--- config.mk ---
export PLATFORM = asap7
export DESIGN_NAME = keycode_event_ctrl
export DESIGN_NICKNAME = d
export VERILOG_FILES = /design/src/rtl/keycode_evt_pkg.sv /design/src/rtl/evt_fifo.sv /design/src/rtl/keycode_event_ctrl.sv
export SDC_FILE = /design/constraint.sdc
export NUM_CORES = 1
export LEC_CHECK = 0
export ABC_CLOCK_PERIOD_IN_PS = 490
export BUFFER_PORTS_ARGS = -buffer_cell BUFx2_ASAP7_75t_R
export CORE_ASPECT_RATIO = 1.2
export CORE_MARGIN = 2
export CORE_UTILIZATION = 55
export CORNER = BC
export CTS_BUF_LIST = BUFx8_ASAP7_75t_R
export DETAILED_ROUTE_END_ITERATION = 7
export PLACE_DENSITY = 0.75
export SLEW_MARGIN = 10
export SYNTH_ARGS = -nofsm -noshare
export SYNTH_HDL_FRONTEND = slang
export SYNTH_SLANG_ARGS = --single-unit
export TNS_END_PERCENT = 30
--- constraint.sdc ---
# times in ps, capacitances in fF
create_clock -name clk_clk -period 490 [get_ports clk_clk]
set_input_delay 49 -clock clk_clk [delete_from_list [all_inputs] [get_ports clk_clk]]
set_output_delay 49 -clock clk_clk [all_outputs]
set_load 1 [all_outputs]
--- src/rtl/keycode_evt_pkg.sv ---
// Shared definitions for the multi-key keyboard event controller: register map,
// status bit positions, scan FSM states and the event record layout.
package keycode_evt_pkg;

  localparam logic [3:0] ADDR_COMMIT = 4'd8;
  localparam logic [3:0] ADDR_CTRL   = 4'd9;

  localparam int STAT_BUSY   = 0;
  localparam int STAT_OVF    = 1;
  localparam int STAT_CERR   = 2;
  localparam int STAT_IRQ_EN = 3;
  localparam int STAT_CNT_LSB = 8;

  // Widest keycode the block can be built with; records are sized for it.
  localparam int MAX_CODE_W = 16;

  typedef enum logic [1:0] {
    IDLE = 2'd0,
    REL  = 2'd1,
    PRS  = 2'd2
  } scan_state_e;

  typedef struct packed {
    logic                  press;
    logic [MAX_CODE_W-1:0] code;
  } evt_rec_t;

endpackage

--- src/rtl/evt_fifo.sv ---
// Synchronous event FIFO with occupancy count; a pop frees a slot for a push
// in the same cycle even when full.
module evt_fifo #(
  parameter int WIDTH = 9,
  parameter int DEPTH = 16
) (
  input  logic                     clk,
  input  logic                     rst_n,
  input  logic                     push,
  input  logic [WIDTH-1:0]         wdata,
  input  logic                     pop,
  output logic [WIDTH-1:0]         rdata,
  output logic                     empty,
  output logic [$clog2(DEPTH):0]   count,
  output logic                     drop
);

  localparam int AW = $clog2(DEPTH);

  logic [WIDTH-1:0] mem_q [DEPTH];
  logic [WIDTH-1:0] mem_d [DEPTH];
  logic [AW-1:0]    wr_ptr_q, wr_ptr_d;
  logic [AW-1:0]    rd_ptr_q, rd_ptr_d;
  logic [AW:0]      count_q, count_d;
  logic             full, pop_ok, push_ok;

  assign empty   = (count_q == '0);
  assign full    = (count_q == (AW+1)'(DEPTH));
  assign pop_ok  = pop & ~empty;
  assign push_ok = push & (~full | pop_ok);
  assign drop    = push & ~push_ok;
  assign rdata   = mem_q[rd_ptr_q];
  assign count   = count_q;

  always_comb begin
    mem_d    = mem_q;
    wr_ptr_d = wr_ptr_q;
    rd_ptr_d = rd_ptr_q;
    count_d  = count_q;
    if (push_ok) begin
      mem_d[wr_ptr_q] = wdata;
      wr_ptr_d        = wr_ptr_q + 1'b1;
    end
    if (pop_ok) begin
      rd_ptr_d = rd_ptr_q + 1'b1;
    end
    case ({push_ok, pop_ok})
      2'b10:   count_d = count_q + 1'b1;
      2'b01:   count_d = count_q - 1'b1;
      default: count_d = count_q;
    endcase
  end

  always_ff @(posedge clk or negedge rst_n) begin
    if (!rst_n) begin
      for (int i = 0; i < DEPTH; i++) mem_q[i] <= '0;
      wr_ptr_q <= '0;
      rd_ptr_q <= '0;
      count_q  <= '0;
    end else begin
      mem_q    <= mem_d;
      wr_ptr_q <= wr_ptr_d;
      rd_ptr_q <= rd_ptr_d;
      count_q  <= count_d;
    end
  end

endmodule

--- src/rtl/keycode_event_ctrl.sv ---
// Avalon-MM keyboard peripheral: staged HID reports are committed, diffed against
// the previous report and turned into press/release events on a stream FIFO.
module keycode_event_ctrl
  import keycode_evt_pkg::*;
#(
  parameter int NUM_KEYS   = 6,
  parameter int CODE_W     = 8,
  parameter int FIFO_DEPTH = 16
) (
  input  logic                       clk_clk,
  input  logic                       reset_reset_n,
  input  logic [3:0]                 avs_address,
  input  logic                       avs_read,
  input  logic                       avs_write,
  input  logic [31:0]                avs_writedata,
  output logic [31:0]                avs_readdata,
  output logic [NUM_KEYS*CODE_W-1:0] keycodes_export,
  output logic                       evt_valid,
  input  logic                       evt_ready,
  output logic [CODE_W-1:0]          evt_code,
  output logic                       evt_press,
  output logic                       irq
);

  localparam int IDX_W = 3;
  localparam int CNT_W = $clog2(FIFO_DEPTH) + 1;
  localparam int EVT_W = CODE_W + 1;

  logic [CODE_W-1:0] stage_q [NUM_KEYS];
  logic [CODE_W-1:0] stage_d [NUM_KEYS];
  logic [CODE_W-1:0] cur_q   [NUM_KEYS];
  logic [CODE_W-1:0] cur_d   [NUM_KEYS];
  logic [CODE_W-1:0] prev_q  [NUM_KEYS];
  logic [CODE_W-1:0] prev_d  [NUM_KEYS];

  scan_state_e       state_q, state_d;
  logic [IDX_W-1:0]  idx_q, idx_d;
  logic              ovf_q, ovf_d;
  logic              cerr_q, cerr_d;
  logic              irq_en_q, irq_en_d;
  logic [31:0]       rdata_q, rdata_d;

  logic              wr_commit;
  logic [CODE_W-1:0] cand;
  logic              in_other, dup_before, emit;
  logic [EVT_W-1:0]  fifo_wdata, fifo_rdata;
  logic              fifo_empty, fifo_drop;
  logic [CNT_W-1:0]  fifo_count;
  logic [31:0]       rd_word;
  logic              unused_wdata;

  // Only the keycode field and the control bits of a write are meaningful.
  assign unused_wdata = ^avs_writedata;

  assign wr_commit = avs_write && (avs_address == ADDR_COMMIT);

  // Scan: REL walks prev against cur, PRS walks cur against prev; a code is
  // reported once, at its first slot, and only if the other report lacks it.
  always_comb begin
    cand       = '0;
    in_other   = 1'b0;
    dup_before = 1'b0;
    for (int i = 0; i < NUM_KEYS; i++) begin
      if (idx_q == IDX_W'(i)) cand = (state_q == REL) ? prev_q[i] : cur_q[i];
    end
    for (int j = 0; j < NUM_KEYS; j++) begin
      if (((state_q == REL) ? cur_q[j] : prev_q[j]) == cand) in_other = 1'b1;
      if ((IDX_W'(j) < idx_q) && (((state_q == REL) ? prev_q[j] : cur_q[j]) == cand))
        dup_before = 1'b1;
    end
    emit       = (state_q != IDLE) && (cand != '0) && !in_other && !dup_before;
    fifo_wdata = {(state_q == PRS), cand};
  end

  always_comb begin
    rd_word = '0;
    for (int i = 0; i < NUM_KEYS; i++) begin
      if (avs_address == 4'(i)) rd_word = 32'(stage_q[i]);
    end
    if (avs_address == ADDR_CTRL) begin
      rd_word[STAT_BUSY]            = (state_q != IDLE);
      rd_word[STAT_OVF]             = ovf_q;
      rd_word[STAT_CERR]            = cerr_q;
      rd_word[STAT_IRQ_EN]          = irq_en_q;
      rd_word[STAT_CNT_LSB +: 8]    = 8'(fifo_count);
    end
  end

  always_comb begin
    stage_d  = stage_q;
    cur_d    = cur_q;
    prev_d   = prev_q;
    state_d  = state_q;
    idx_d    = idx_q;
    ovf_d    = ovf_q;
    cerr_d   = cerr_q;
    irq_en_d = irq_en_q;
    rdata_d  = rdata_q;

    if (avs_write) begin
      for (int i = 0; i < NUM_KEYS; i++) begin
        if (avs_address == 4'(i)) stage_d[i] = avs_writedata[CODE_W-1:0];
      end
      if (avs_address == ADDR_CTRL) begin
        if (avs_writedata[STAT_OVF])  ovf_d  = 1'b0;
        if (avs_writedata[STAT_CERR]) cerr_d = 1'b0;
        irq_en_d = avs_writedata[STAT_IRQ_EN];
      end
    end

    case (state_q)
      IDLE: begin
        if (wr_commit) begin
          prev_d  = cur_q;
          cur_d   = stage_q;
          state_d = REL;
          idx_d   = '0;
        end
      end
      REL: begin
        if (idx_q == IDX_W'(NUM_KEYS - 1)) begin
          state_d = PRS;
          idx_d   = '0;
        end else begin
          idx_d = idx_q + 1'b1;
        end
      end
      PRS: begin
        if (idx_q == IDX_W'(NUM_KEYS - 1)) begin
          state_d = IDLE;
          idx_d   = '0;
        end else begin
          idx_d = idx_q + 1'b1;
        end
      end
      default: begin
        state_d = IDLE;
        idx_d   = '0;
      end
    endcase

    // Hardware-set sticky bits win over a software clear in the same cycle.
    if (wr_commit && (state_q != IDLE)) cerr_d = 1'b1;
    if (fifo_drop) ovf_d = 1'b1;

    if (avs_read) rdata_d = rd_word;
  end

  always_ff @(posedge clk_clk or negedge reset_reset_n) begin
    if (!reset_reset_n) begin
      for (int i = 0; i < NUM_KEYS; i++) begin
        stage_q[i] <= '0;
        cur_q[i]   <= '0;
        prev_q[i]  <= '0;
      end
      state_q  <= IDLE;
      idx_q    <= '0;
      ovf_q    <= 1'b0;
      cerr_q   <= 1'b0;
      irq_en_q <= 1'b0;
      rdata_q  <= '0;
    end else begin
      stage_q  <= stage_d;
      cur_q    <= cur_d;
      prev_q   <= prev_d;
      state_q  <= state_d;
      idx_q    <= idx_d;
      ovf_q    <= ovf_d;
      cerr_q   <= cerr_d;
      irq_en_q <= irq_en_d;
      rdata_q  <= rdata_d;
    end
  end

  evt_fifo #(
    .WIDTH (EVT_W),
    .DEPTH (FIFO_DEPTH)
  ) u_fifo (
    .clk   (clk_clk),
    .rst_n (reset_reset_n),
    .push  (emit),
    .wdata (fifo_wdata),
    .pop   (evt_ready),
    .rdata (fifo_rdata),
    .empty (fifo_empty),
    .count (fifo_count),
    .drop  (fifo_drop)
  );

  always_comb begin
    keycodes_export = '0;
    for (int i = 0; i < NUM_KEYS; i++) keycodes_export[i*CODE_W +: CODE_W] = cur_q[i];
  end

  assign avs_readdata = rdata_q;
  assign evt_valid    = ~fifo_empty;
  assign evt_code     = evt_valid ? fifo_rdata[CODE_W-1:0] : '0;
  assign evt_press    = evt_valid & fifo_rdata[CODE_W];
  assign irq          = irq_en_q & (evt_valid | ovf_q);

endmodule
==> results.yml, run 1 <==
critical_path:
  arrival_ps: 563
  cp-end-kind: "register"
  critical_path.top_delay_family: "simple AND/OR/NAND/NOR gates"
  path_max_fanout: 96
  critPathBufInv: 3
  critPathLaunchType: "register"
  path_cells: "BUFx24 -> AND3x4 -> OA33x2 -> AND3x2 -> BUFx3 -> AO21x1 -> AND5x1 -> AO33x2 -> OR4x2 -> OA31x2 -> FAx1 -> INVx1 -> FAx1 -> NOR2x1 -> AO22x1 -> XNOR2x1"
  slowest_stage: "DFFASRHQNx1"
  timing.critical_path.mode_cell: "FAx1"
  required_ps: 539
  critical_path_class: "register to register"
  max_stage_delay_ps: 55
detailed_routing:
  route.m3.wl_um: 3860
  drtAntennaViolNets: 0
  drt-m2-wl_um: 2110
  drc: 0
  num_vias: 20900
  first_pass_iters: 6
  drt_wl_total_um: 7040
  wl_per_cell_um: 2.70
  dr_wl_m4_um: 761
  drtIter0Drc: 632
  vias_per_cell: 8.00
clock_network:
  clk_path_buf_depth: 3
  cts_tree: "built"
  path_clk_slew_ps: 14
  cts_sinks: 322
  htreeDepth: 2
  cts_root_buf: "BUFx8"
  clk_latency_ps: 66
  cts_buffers: 37
timing:
  tightest_slew_ps: 225
  final.setup.worst_slack_ps: -24.0
  hold_viol_final: 0
  finalSetupTns_ps: -1174
  max_freq_mhz: 1950
  relSlewSlack_pct: 29.8
  min_period_over_period_pct: 105
  slew_violations: 0
  setup_violations: 106
  skew_ps: 5.20
  fin_crit_ps: 514
synthesis:
  postSynthAreaPerCell_um2: 0.141
  syn_area_um2: 289
  async_flop_share_pct: 100
  synthDistinctLibCells: 49
  netlist_instances: 2058
  synth-seq-cells: 322
  synth_seq_area_share_pct: 42.2
  synthFlopType: "DFFASRHQNx1"
  yosys_warnings: 1
global_routing:
  grt_pass1_vias: 18500
  track_usage_pct: 11.3
  grt_max_degree: 121
  grt_pass1_wl_um: 10500
  grt.overflow.total: 0
power_and_ir_drop:
  power_uw: 7160
  ir_drop_v: 0.00725
  switching_share_pct: 40.6
  pwr-share-comb_pct: 61.1
  pwr-share-seq_pct: 28.3
  p_leak_uw: 0.174
  power_density_nw_per_um2: 22500
  p_sw_uw: 2910
  pwr-share-clk_pct: 10.6
  p_int_uw: 4260
final_layout:
  area_growth_pct: 9.87
  diodes: 0
  layout.nets: 2443
  layoutNonFillerInstCount: 2607
  drive_above_1_share_pct: 30.0
placement:
  port_buffers: 88
  gp_congestion: 0.586
  place_inst: 2535
  dp_hpwl_um: 5070
floorplanning:
  start_util_pct: 55.9
  die_area_um2: 726
  io_pins: 132
  fp.dieW_um: 24.9
  rows: 92
  coreArea_um2: 518
  fp.dieH_um: 29.1
flow_run:
  cap_viol_max_count: 0
run_status:
  outcome: "finished, violations left"
  violations: "negative setup slack"
min_path:
  min_path_type: "input pin to register"
-- synthesized netlist by cell type (2+ instances only) --
master | count | area share, %
AND2x2 | 76 | 2.3
AND3x1 | 265 | 8.0
AND4x1 | 15 | 0.53
AND5x1 | 16 | 0.64
AO211x2 | 2 | 0.16
AO21x1 | 124 | 3.7
AO22x1 | 5 | 0.23
AO32x1 | 5 | 0.20
AO33x2 | 2 | 0.10
AOI21x1 | 160 | 6.4
AOI221x1 | 2 | 0.14
AOI22x1 | 2 | 0.10
BUFx2 | 151 | 3.8
BUFx3 | 15 | 0.45
BUFx4f | 7 | 0.28
BUFx6f | 9 | 0.45
DFFASRHQNx1 | 322 | 42
FAx1 | 2 | 0.14
INVx1 | 118 | 1.8
INVx3 | 3 | 0.076
NAND2x1 | 169 | 5.1
NAND2x2 | 17 | 0.86
NAND3x1 | 13 | 0.72
NOR2x1 | 27 | 0.82
NOR3x1 | 2 | 0.11
OA211x2 | 38 | 1.5
OA21x2 | 243 | 8.6
OA222x2 | 4 | 0.24
OA22x2 | 7 | 0.35
OA33x2 | 9 | 0.45
OAI21x1 | 19 | 0.77
OAI22x1 | 2 | 0.10
OR2x2 | 46 | 1.4
OR3x1 | 61 | 1.8
OR4x1 | 8 | 0.28
OR4x2 | 2 | 0.081
XNOR2x1 | 6 | 0.36
XNOR2x2 | 69 | 3.8
XOR2x2 | 5 | 0.28
-- stage by stage --
step	cell area (µm²)	worst slack, ps	hold WS [ps]	util [%]
after floorplan	304	48.4	32.1	-
after global placement	308	11.1	38.0	59.5
after detailed placement	308	7.87	38.2	59.5
after CTS	316	2.32	0.153	61.1
after global routing	318	-11.2	0.392	61.4
final	318	-24.0	5.13	61.4
-- final cells by class --
class | instances | area (µm²)
clock buffer | 42 | 7.35
timing repair buffer | 145 | 13.9
tap | 184 | 5.37
multi-input combinational | 1431 | 148
fill | 2733 | 200
tie | 341 | 14.9
inverter | 122 | 5.44
sequential | 322 | 122
clock inverter | 20 | 1.08
-- registers in the layout, indices dropped and copies added (netlist names), 2 cells and up --
register and count:
idx_q 3, u_fifo.wr_ptr_q 4, prev_q 48, avs_readdata 13
u_fifo.mem_q 144, stage_q 48, u_fifo.rd_ptr_q 4, state_q 2
u_fifo.count 5, keycodes_export 48
-- timing repair --
action	in CTS	in global routing
setup buffers	0	3
hold buffers	1	4
endpoints found under the setup margin	0	153
hold endpoints to repair	1	43
resized for setup	0	7
-- path summary, 6_finish.rpt --
check                      slack, ps                          from                           end  cells after the start
setup / recovery                 -24        state_q[1]$_DFFE_PN0P_   u_fifo.count[3]$_DFFE_PN0P_                     16
hold / removal                     5              avs_writedata[6]       stage_q[46]$_DFFE_PN0P_                      2
setup reg to reg                 -24        state_q[1]$_DFFE_PN0P_   u_fifo.count[3]$_DFFE_PN0P_                     16
hold reg to reg                   38  u_fifo.mem_q[51]$_DFFE_PN0P_  u_fifo.mem_q[51]$_DFFE_PN0P_                      1
max in group asynchronous        297                 reset_reset_n  u_fifo.mem_q[34]$_DFFE_PN0P_                      5
min in group asynchronous          9                 reset_reset_n  u_fifo.mem_q[66]$_DFFE_PN0P_                      3
-- layer usage --
metal	GRT usage, %	part of all wire, %	up-vias
M1	-	-	7405
M2	23.7	30	11700
M3	25.3	55	1572
M4	2.44	11	178
M5	3.12	4.1	2
M6	0	0	2
M7	0.129	0.13	-
-- cell usage in the layout (no fill, tap or decap), types with 17 or more instances in the layout --
cell type	Yosys	final
AND2x2	76	76
AND3x1	265	263
AO21x1	124	124
AOI21x1	160	160
BUFx2	151	92
BUFx3	15	29
BUFx6f	9	18
BUFx8	0	42
DFFASRHQNx1	322	322
INVx1	118	132
NAND2x1	169	170
NAND2x2	17	17
NOR2x1	27	26
OA211x2	38	38
OA21x2	243	243
OAI21x1	19	19
OR2x2	46	46
OR3x1	61	60
TIEHIx1	1	322
TIELOx1	1	19
XNOR2x2	69	69
-- logic make-up after synthesis --
| kind of cell | Yosys count | share of synthesized area [%] |
|---|---|---|
| flip-flops | 322 | 42.2 |
| AO/OA/AOI/OAI | 628 | 23.4 |
| XOR/XNOR | 81 | 4.52 |
| adder cells (fa/ha/maj) | 2 | 0.141 |
| other | 2 | 0.0302 |
| AND/OR/NAND/NOR | 719 | 22.8 |
| buffers and inverters | 304 | 6.87 |
-- power groups by stage --
stage / registers [µW] / clock network, µW / logic (µW)
2_1_floorplan: 1940 / 0 / 3750
4_1_cts: 2020 / 761 / 4330
3_3_place_gp: 2030 / 0 / 4290
5_1_grt: 2050 / 795 / 4520
3_5_place_dp: 2040 / 0 / 4330
6_report: 2020 / 761 / 4380
No activity file was read; power rests on OpenSTA's default activity.
==> run 2, diff against run 1 <==
--- a/config.mk
+++ b/config.mk
@@ -14,6 +14,7 @@
 export CTS_BUF_LIST = BUFx8_ASAP7_75t_R
 export DETAILED_ROUTE_END_ITERATION = 7
 export PLACE_DENSITY = 0.75
+export SETUP_SLACK_MARGIN = 5.0
 export SLEW_MARGIN = 10
 export SYNTH_ARGS = -nofsm -noshare
 export SYNTH_HDL_FRONTEND = slang
==> run 2 against run 1 <==
The run still ends with negative setup slack unresolved; core utilization is 0.11 points higher; critical path depth is 1 higher; clock skew is 0.084 ps higher; clock power hardly changed; non-clock buffer count is 4 higher; die area stayed put.
==> results.yml, run 2 (synthesis results as in run 1) <==
critical_path:
  crit_start: "state_q[1]$_DFFE_PN0P_"
  regToRegStartpoint: "state_q[1]$_DFFE_PN0P_"
  slowest_stage: "DFFASRHQNx1"
  cp-end-kind: "register"
  critPathBufInv: 4
  path_max_fanout: 96
  endpoint: "u_fifo.count[3]$_DFFE_PN0P_"
  required_ps: 539
  rr_worst_depth: 17
  r2r_setup_slack_ps: -29
  critPathLaunchType: "register"
  path_cells: "BUFx24 -> NAND2x2 -> BUFx6f -> AOI21x1 -> AOI22x1 -> BUFx3 -> NAND3x1 -> AND4x1 -> AO33x2 -> OR4x2 -> OA31x2 -> FAx1 -> INVx1 -> FAx1 -> NOR2x1 -> AO22x1 -> XNOR2x1"
  critical_path_cell_count: 17
  timing.critical_path.mode_cell: "FAx1"
  critical_path.top_delay_family: "compound AO/OA/AOI/OAI gates"
  max_stage_delay_ps: 55
  critical_path_class: "register to register"
  regToRegEndpoint: "u_fifo.count[3]$_DFFE_PN0P_"
  arrival_ps: 568
placement:
  gp_congestion: 0.586
  place_inst: 2535
  postPlaceCellArea_um2: 308
  pre_cts_ws_ps: 7.87
  port_buffers: 88
  dp_hpwl_um: 5070
clock_network:
  cts_tree: "built"
  clk_latency_ps: 66
  path_clk_slew_ps: 13
  cts_buffers: 37
  htreeDepth: 2
  clk_path_buf_depth: 3
  cts_sinks: 322
  cts_root_buf: "BUFx8"
global_routing:
  grt_pass1_vias: 18500
  track_usage_pct: 11.3
  grt.overflow.total: 0
  grt_pass1_wl_um: 10500
  grt_max_degree: 121
final_layout:
  regMostFlops: "u_fifo.mem_q"
  largest_reg_flops: 144
  fin_area_um2: 318
  n_fill_cell: 2730
  area_growth_pct: 10.1
  seqCellArea_um2: 122
  layout.nets: 2447
  multi_input_area_um2: 148
  diodes: 0
  drive_above_1_share_pct: 30.1
  final_util_pct: 61.5
  most-common-layout-cells: "322 x DFFASRHQNx1, 322 x TIEHIx1, 263 x AND3x1"
  layoutNonFillerInstCount: 2611
timing:
  finalSetupTns_ps: -1704
  fin_crit_ps: 519
  min_period_over_period_pct: 106
  rsz0062_at_grt: "yes"
  tightest_slew_ps: 209
  max_freq_mhz: 1930
  slew_violations: 0
  setup_violations: 125
  hold_viol_final: 0
  final.setup.worst_slack_ps: -28.8
  skew_ps: 5.28
  relSlewSlack_pct: 34.6
detailed_routing:
  drt_wl_total_um: 7020
  drtIter0Drc: 663
  wl_per_cell_um: 2.69
  drc: 0
  vias_per_cell: 8.03
  num_vias: 21000
  drtAntennaViolNets: 0
  first_pass_iters: 4
run_status:
  outcome: "finished, violations left"
  violations: "negative setup slack"
floorplanning:
  io_pins: 132
  fp.dieW_um: 24.9
  coreArea_um2: 518
  die_area_um2: 726
  rows: 92
  start_util_pct: 55.9
  fp.dieH_um: 29.1
power_and_ir_drop:
  p_leak_uw: 0.176
  ir_drop_v: 0.00727
  power_density_nw_per_um2: 22500
min_path:
  min_from: "avs_writedata[4]"
  min_path_cells: 2
  min_path_type: "input pin to register"
flow_run:
  cap_viol_max_count: 0
==> run 2: cell types whose count changed in the layout (fill, tap and decap cells not counted), sizes merged <==
| cell | previous run | this run |
|---|---|---|
| BUF | 187 | 191 |
==> run 2: how the worst min path moves through the flow <==
stage	endpoint	slack, ps
final	stage_q[44]$_DFFE_PN0P_	5
after global routing	stage_q[46]$_DFFE_PN0P_	0.4
after CTS	stage_q[45]$_DFFE_PN0P_	0.2
after detailed placement	u_fifo.mem_q[50]$_DFFE_PN0P_	38
after global placement	avs_readdata[12]$_DFFE_PN0P_	38
after floorplan	avs_readdata[0]$_DFFE_PN0P_	32
==> run 2: worst register-to-register path, stage delays in order, from the launching register on <==
cell and delay (ps):
DFFASRHQNx1 55, BUFx24 31, NAND2x2 89, BUFx6f 22, AOI21x1 16, AOI22x1 31, BUFx3 30, NAND3x1 10
AND4x1 13, AO33x2 29, OR4x2 42, OA31x2 26, FAx1 27, INVx1 15, FAx1 22, NOR2x1 12
AO22x1 23, XNOR2x1 10
==> run 2: final cells by class <==
type | count | share of cell area [%]
inverter | 122 | 1.71
clock buffer | 42 | 2.31
clock inverter | 20 | 0.339
sequential | 322 | 38.3
timing repair buffer | 149 | 4.54
multi-input combinational | 1431 | 46.4
tap | 184 | 1.68
tie | 341 | 4.68
==> run 2: power by group <==
part	leakage [µW]	internal, µW	switching [µW]
Clock	0.00695	398	362
Combinational	0.129	2260	2120
Sequential	0.0398	1600	420
Total	0.176	4260	2900
==> run 2: repair_timing <==
item | 4_1_cts | 5_1_grt
setup endpoints to repair | 1 | 125
endpoints found under the hold margin | 1 | 43
pin swaps | 1 | 8
cloned | 1 | 0
hold buffers | 1 | 4
setup buffers | 0 | 7
resized for setup | 0 | 8
==> run 2: through the flow <==
stage          hold slack, ps  power [µW]
6_report                 5.27        7160
5_1_grt                 0.392        7370
4_1_cts                 0.153        7120
3_5_place_dp             38.2        6370
3_3_place_gp             38.0        6330
2_1_floorplan            32.1        5690
==> run 2: per-layer routing <==
layer	vias to the layer above	track usage, %	wire length, µm
M4	178	2.44	757
M3	1580	25.3	3860
M6	2	0	0
M2	11800	23.7	2100
M7	-	0.129	9
M5	2	3.12	287
M1	7413	-	-
==> run 3, diff against run 2 <==
--- a/config.mk
+++ b/config.mk
@@ -5,7 +5,7 @@
 export SDC_FILE = /design/constraint.sdc
 export NUM_CORES = 1
 export LEC_CHECK = 0
-export ABC_CLOCK_PERIOD_IN_PS = 490
+export ABC_CLOCK_PERIOD_IN_PS = 523
 export BUFFER_PORTS_ARGS = -buffer_cell BUFx2_ASAP7_75t_R
 export CORE_ASPECT_RATIO = 1.2
 export CORE_MARGIN = 2
==> constraint.sdc (replaced) <==
# times in ps, capacitances in fF
create_clock -name clk_clk -period 523 [get_ports clk_clk]
set_input_delay 52.3 -clock clk_clk [delete_from_list [all_inputs] [get_ports clk_clk]]
set_output_delay 52.3 -clock clk_clk [all_outputs]
set_load 1 [all_outputs]
==> run 3 against run 2 <==
The run now ends clean; first-iteration DRC count rose by 3.9%; clock skew hardly changed; total power fell by 6.6%; largest cell class unchanged.
==> results.yml, run 3 (synthesis results as in run 1) <==
timing:
  skew_ps: 5.30
  min_period_over_period_pct: 99.5
  slew_violations: 0
  finalSetupTns_ps: 0
  hold_viol_final: 0
  max_freq_mhz: 1920
  fin_crit_ps: 520
  setup_violations: 0
  rsz0062_at_grt: "no"
  relSlewSlack_pct: 32.1
  tightest_slew_ps: 217
final_layout:
  largest_reg_flops: 144
  seqCellArea_um2: 122
  n_fill_cell: 2688
  layout.nets: 2438
  regMostFlops: "u_fifo.mem_q"
  diodes: 0
  drive_above_1_share_pct: 29.9
  multi_input_area_um2: 147
  area_growth_pct: 9.62
  most-common-layout-cells: "322 x DFFASRHQNx1, 322 x TIEHIx1, 265 x AND3x1"
clock_network:
  clk_latency_ps: 65
  cts_tree: "built"
  htreeDepth: 2
  cts_setup_buffers: 0
  cts_buffers: 37
  path_clk_slew_ps: 14
  clk_path_buf_depth: 3
  cts_root_buf: "BUFx8"
  cts_sinks: 322
critical_path:
  critical_path_class: "register to register"
  path_cells: "BUFx24 -> AND3x1 -> OA33x2 -> AND5x1 -> BUFx6f -> XNOR2x2 -> AND4x1 -> AND5x1 -> OR4x2 -> OA31x2 -> FAx1 -> INVx1 -> FAx1 -> NOR2x1 -> AO22x1 -> XNOR2x1"
  critPathLaunchType: "register"
  slowest_stage: "DFFASRHQNx1"
  cp-end-kind: "register"
  path_max_fanout: 96
  arrival_ps: 569
  critical_path.top_delay_family: "simple AND/OR/NAND/NOR gates"
  max_stage_delay_ps: 56
  required_ps: 572
  critPathBufInv: 3
floorplanning:
  rows: 92
  start_util_pct: 55.9
  die_area_um2: 726
  io_pins: 132
  fp.dieH_um: 29.1
  coreArea_um2: 518
  fp.dieW_um: 24.9
flow_run:
  cap_viol_max_count: 0
placement:
  dp_hpwl_um: 5100
  gp_congestion: 0.597
  port_buffers: 88
power_and_ir_drop:
  power_density_nw_per_um2: 21100
  switching_share_pct: 40.4
  pwr-share-clk_pct: 11.2
  power_uw: 6690
  pwr-share-seq_pct: 28.6
  p_leak_uw: 0.173
  p_sw_uw: 2710
  ir_drop_v: 0.00744
  p_int_uw: 3990
  pwr-share-comb_pct: 60.2
detailed_routing:
  drt_wl_total_um: 7010
  first_pass_iters: 6
  drtAntennaViolNets: 0
  drtIter0Drc: 689
  drc: 0
  wl_per_cell_um: 2.69
  num_vias: 20800
  vias_per_cell: 7.97
run_status:
  outcome: "completed"
global_routing:
  grt_pass1_wl_um: 10500
  track_usage_pct: 11.3
  grt_pass1_vias: 18700
  grt.overflow.total: 0
  grt_max_degree: 124
min_path:
  min_path_type: "input pin to asynchronous set/reset pin"
[run 3: what timing repair did]
item	in CTS	in global routing
hold endpoints to repair	0	46
hold buffers	0	1
endpoints found under the setup margin	0	1
resized for setup	0	2
[run 3: power groups by stage]
stage                     sequential, µW  clock, µW  combinational [µW]
after floorplan                     1820          0                3510
after global placement              1920          0                3960
after detailed placement            1930          0                4000
after CTS                           1910        749                4010
after global routing                1930        781                4160
final                               1910        748                4030
[run 3: final cells by class]
cell class                 count  area share, %
tap                          184           1.69
tie                          341           4.70
multi-input combinational   1431           46.5
clock inverter                18          0.400
clock buffer                  46           2.54
sequential                   322           38.5
timing repair buffer         140           3.98
inverter                     122           1.71
[run 3: final timing paths]
kind | from | end | slack (ps) | depth (start not counted)
setup / recovery | state_q[1]$_DFFE_PN0P_ | u_fifo.count[3]$_DFFE_PN0P_ | 3 | 16
hold / removal | reset_reset_n | u_fifo.mem_q[137]$_DFFE_PN0P_ | 7 | 2
setup reg to reg | state_q[1]$_DFFE_PN0P_ | u_fifo.count[3]$_DFFE_PN0P_ | 3 | 16
hold reg to reg | u_fifo.mem_q[49]$_DFFE_PN0P_ | u_fifo.mem_q[49]$_DFFE_PN0P_ | 38 | 1
max in group asynchronous | reset_reset_n | u_fifo.mem_q[1]$_DFFE_PN0P_ | 393 | 3
min in group clk_clk | avs_writedata[7] | stage_q[47]$_DFFE_PN0P_ | 8 | 2
[run 3: metrics by stage]
| stage | std cells | hold slack [ps] | cell area (µm²) | worst slack, ps | utilization [%] |
|---|---|---|---|---|---|
| after CTS | 2601 | 3.63 | 317 | 16.9 | 61.2 |
| after detailed placement | 2537 | 38.4 | 307 | 23.5 | 59.4 |
| after global routing | 2604 | 3.79 | 317 | 5.41 | 61.3 |
| final | 2604 | 6.61 | 317 | 2.67 | 61.3 |
| after floorplan | 2397 | 35.4 | 304 | 81.4 | - |
| after global placement | 2537 | 38.0 | 307 | 28.2 | 59.4 |
[run 3: worst register-to-register path, stage delays in order (launching register included)]
cell         delay [ps]
DFFASRHQNx1          56
BUFx24               30
AND3x1               62
OA33x2               22
AND5x1               55
BUFx6f               27
XNOR2x2              24
AND4x1               21
AND5x1               32
OR4x2                22
OA31x2               39
FAx1                 30
INVx1                16
FAx1                 20
NOR2x1               11
AO22x1               21
XNOR2x1              17
[run 3: metal layers]
layer	up-vias	track usage [%]	routed length [µm]
M1	7399	-	-
M4	209	2.61	736
M5	0	3.69	340
M3	1467	24.8	3800
M6	0	0	0
M2	11700	23.6	2130
M7	-	0	0
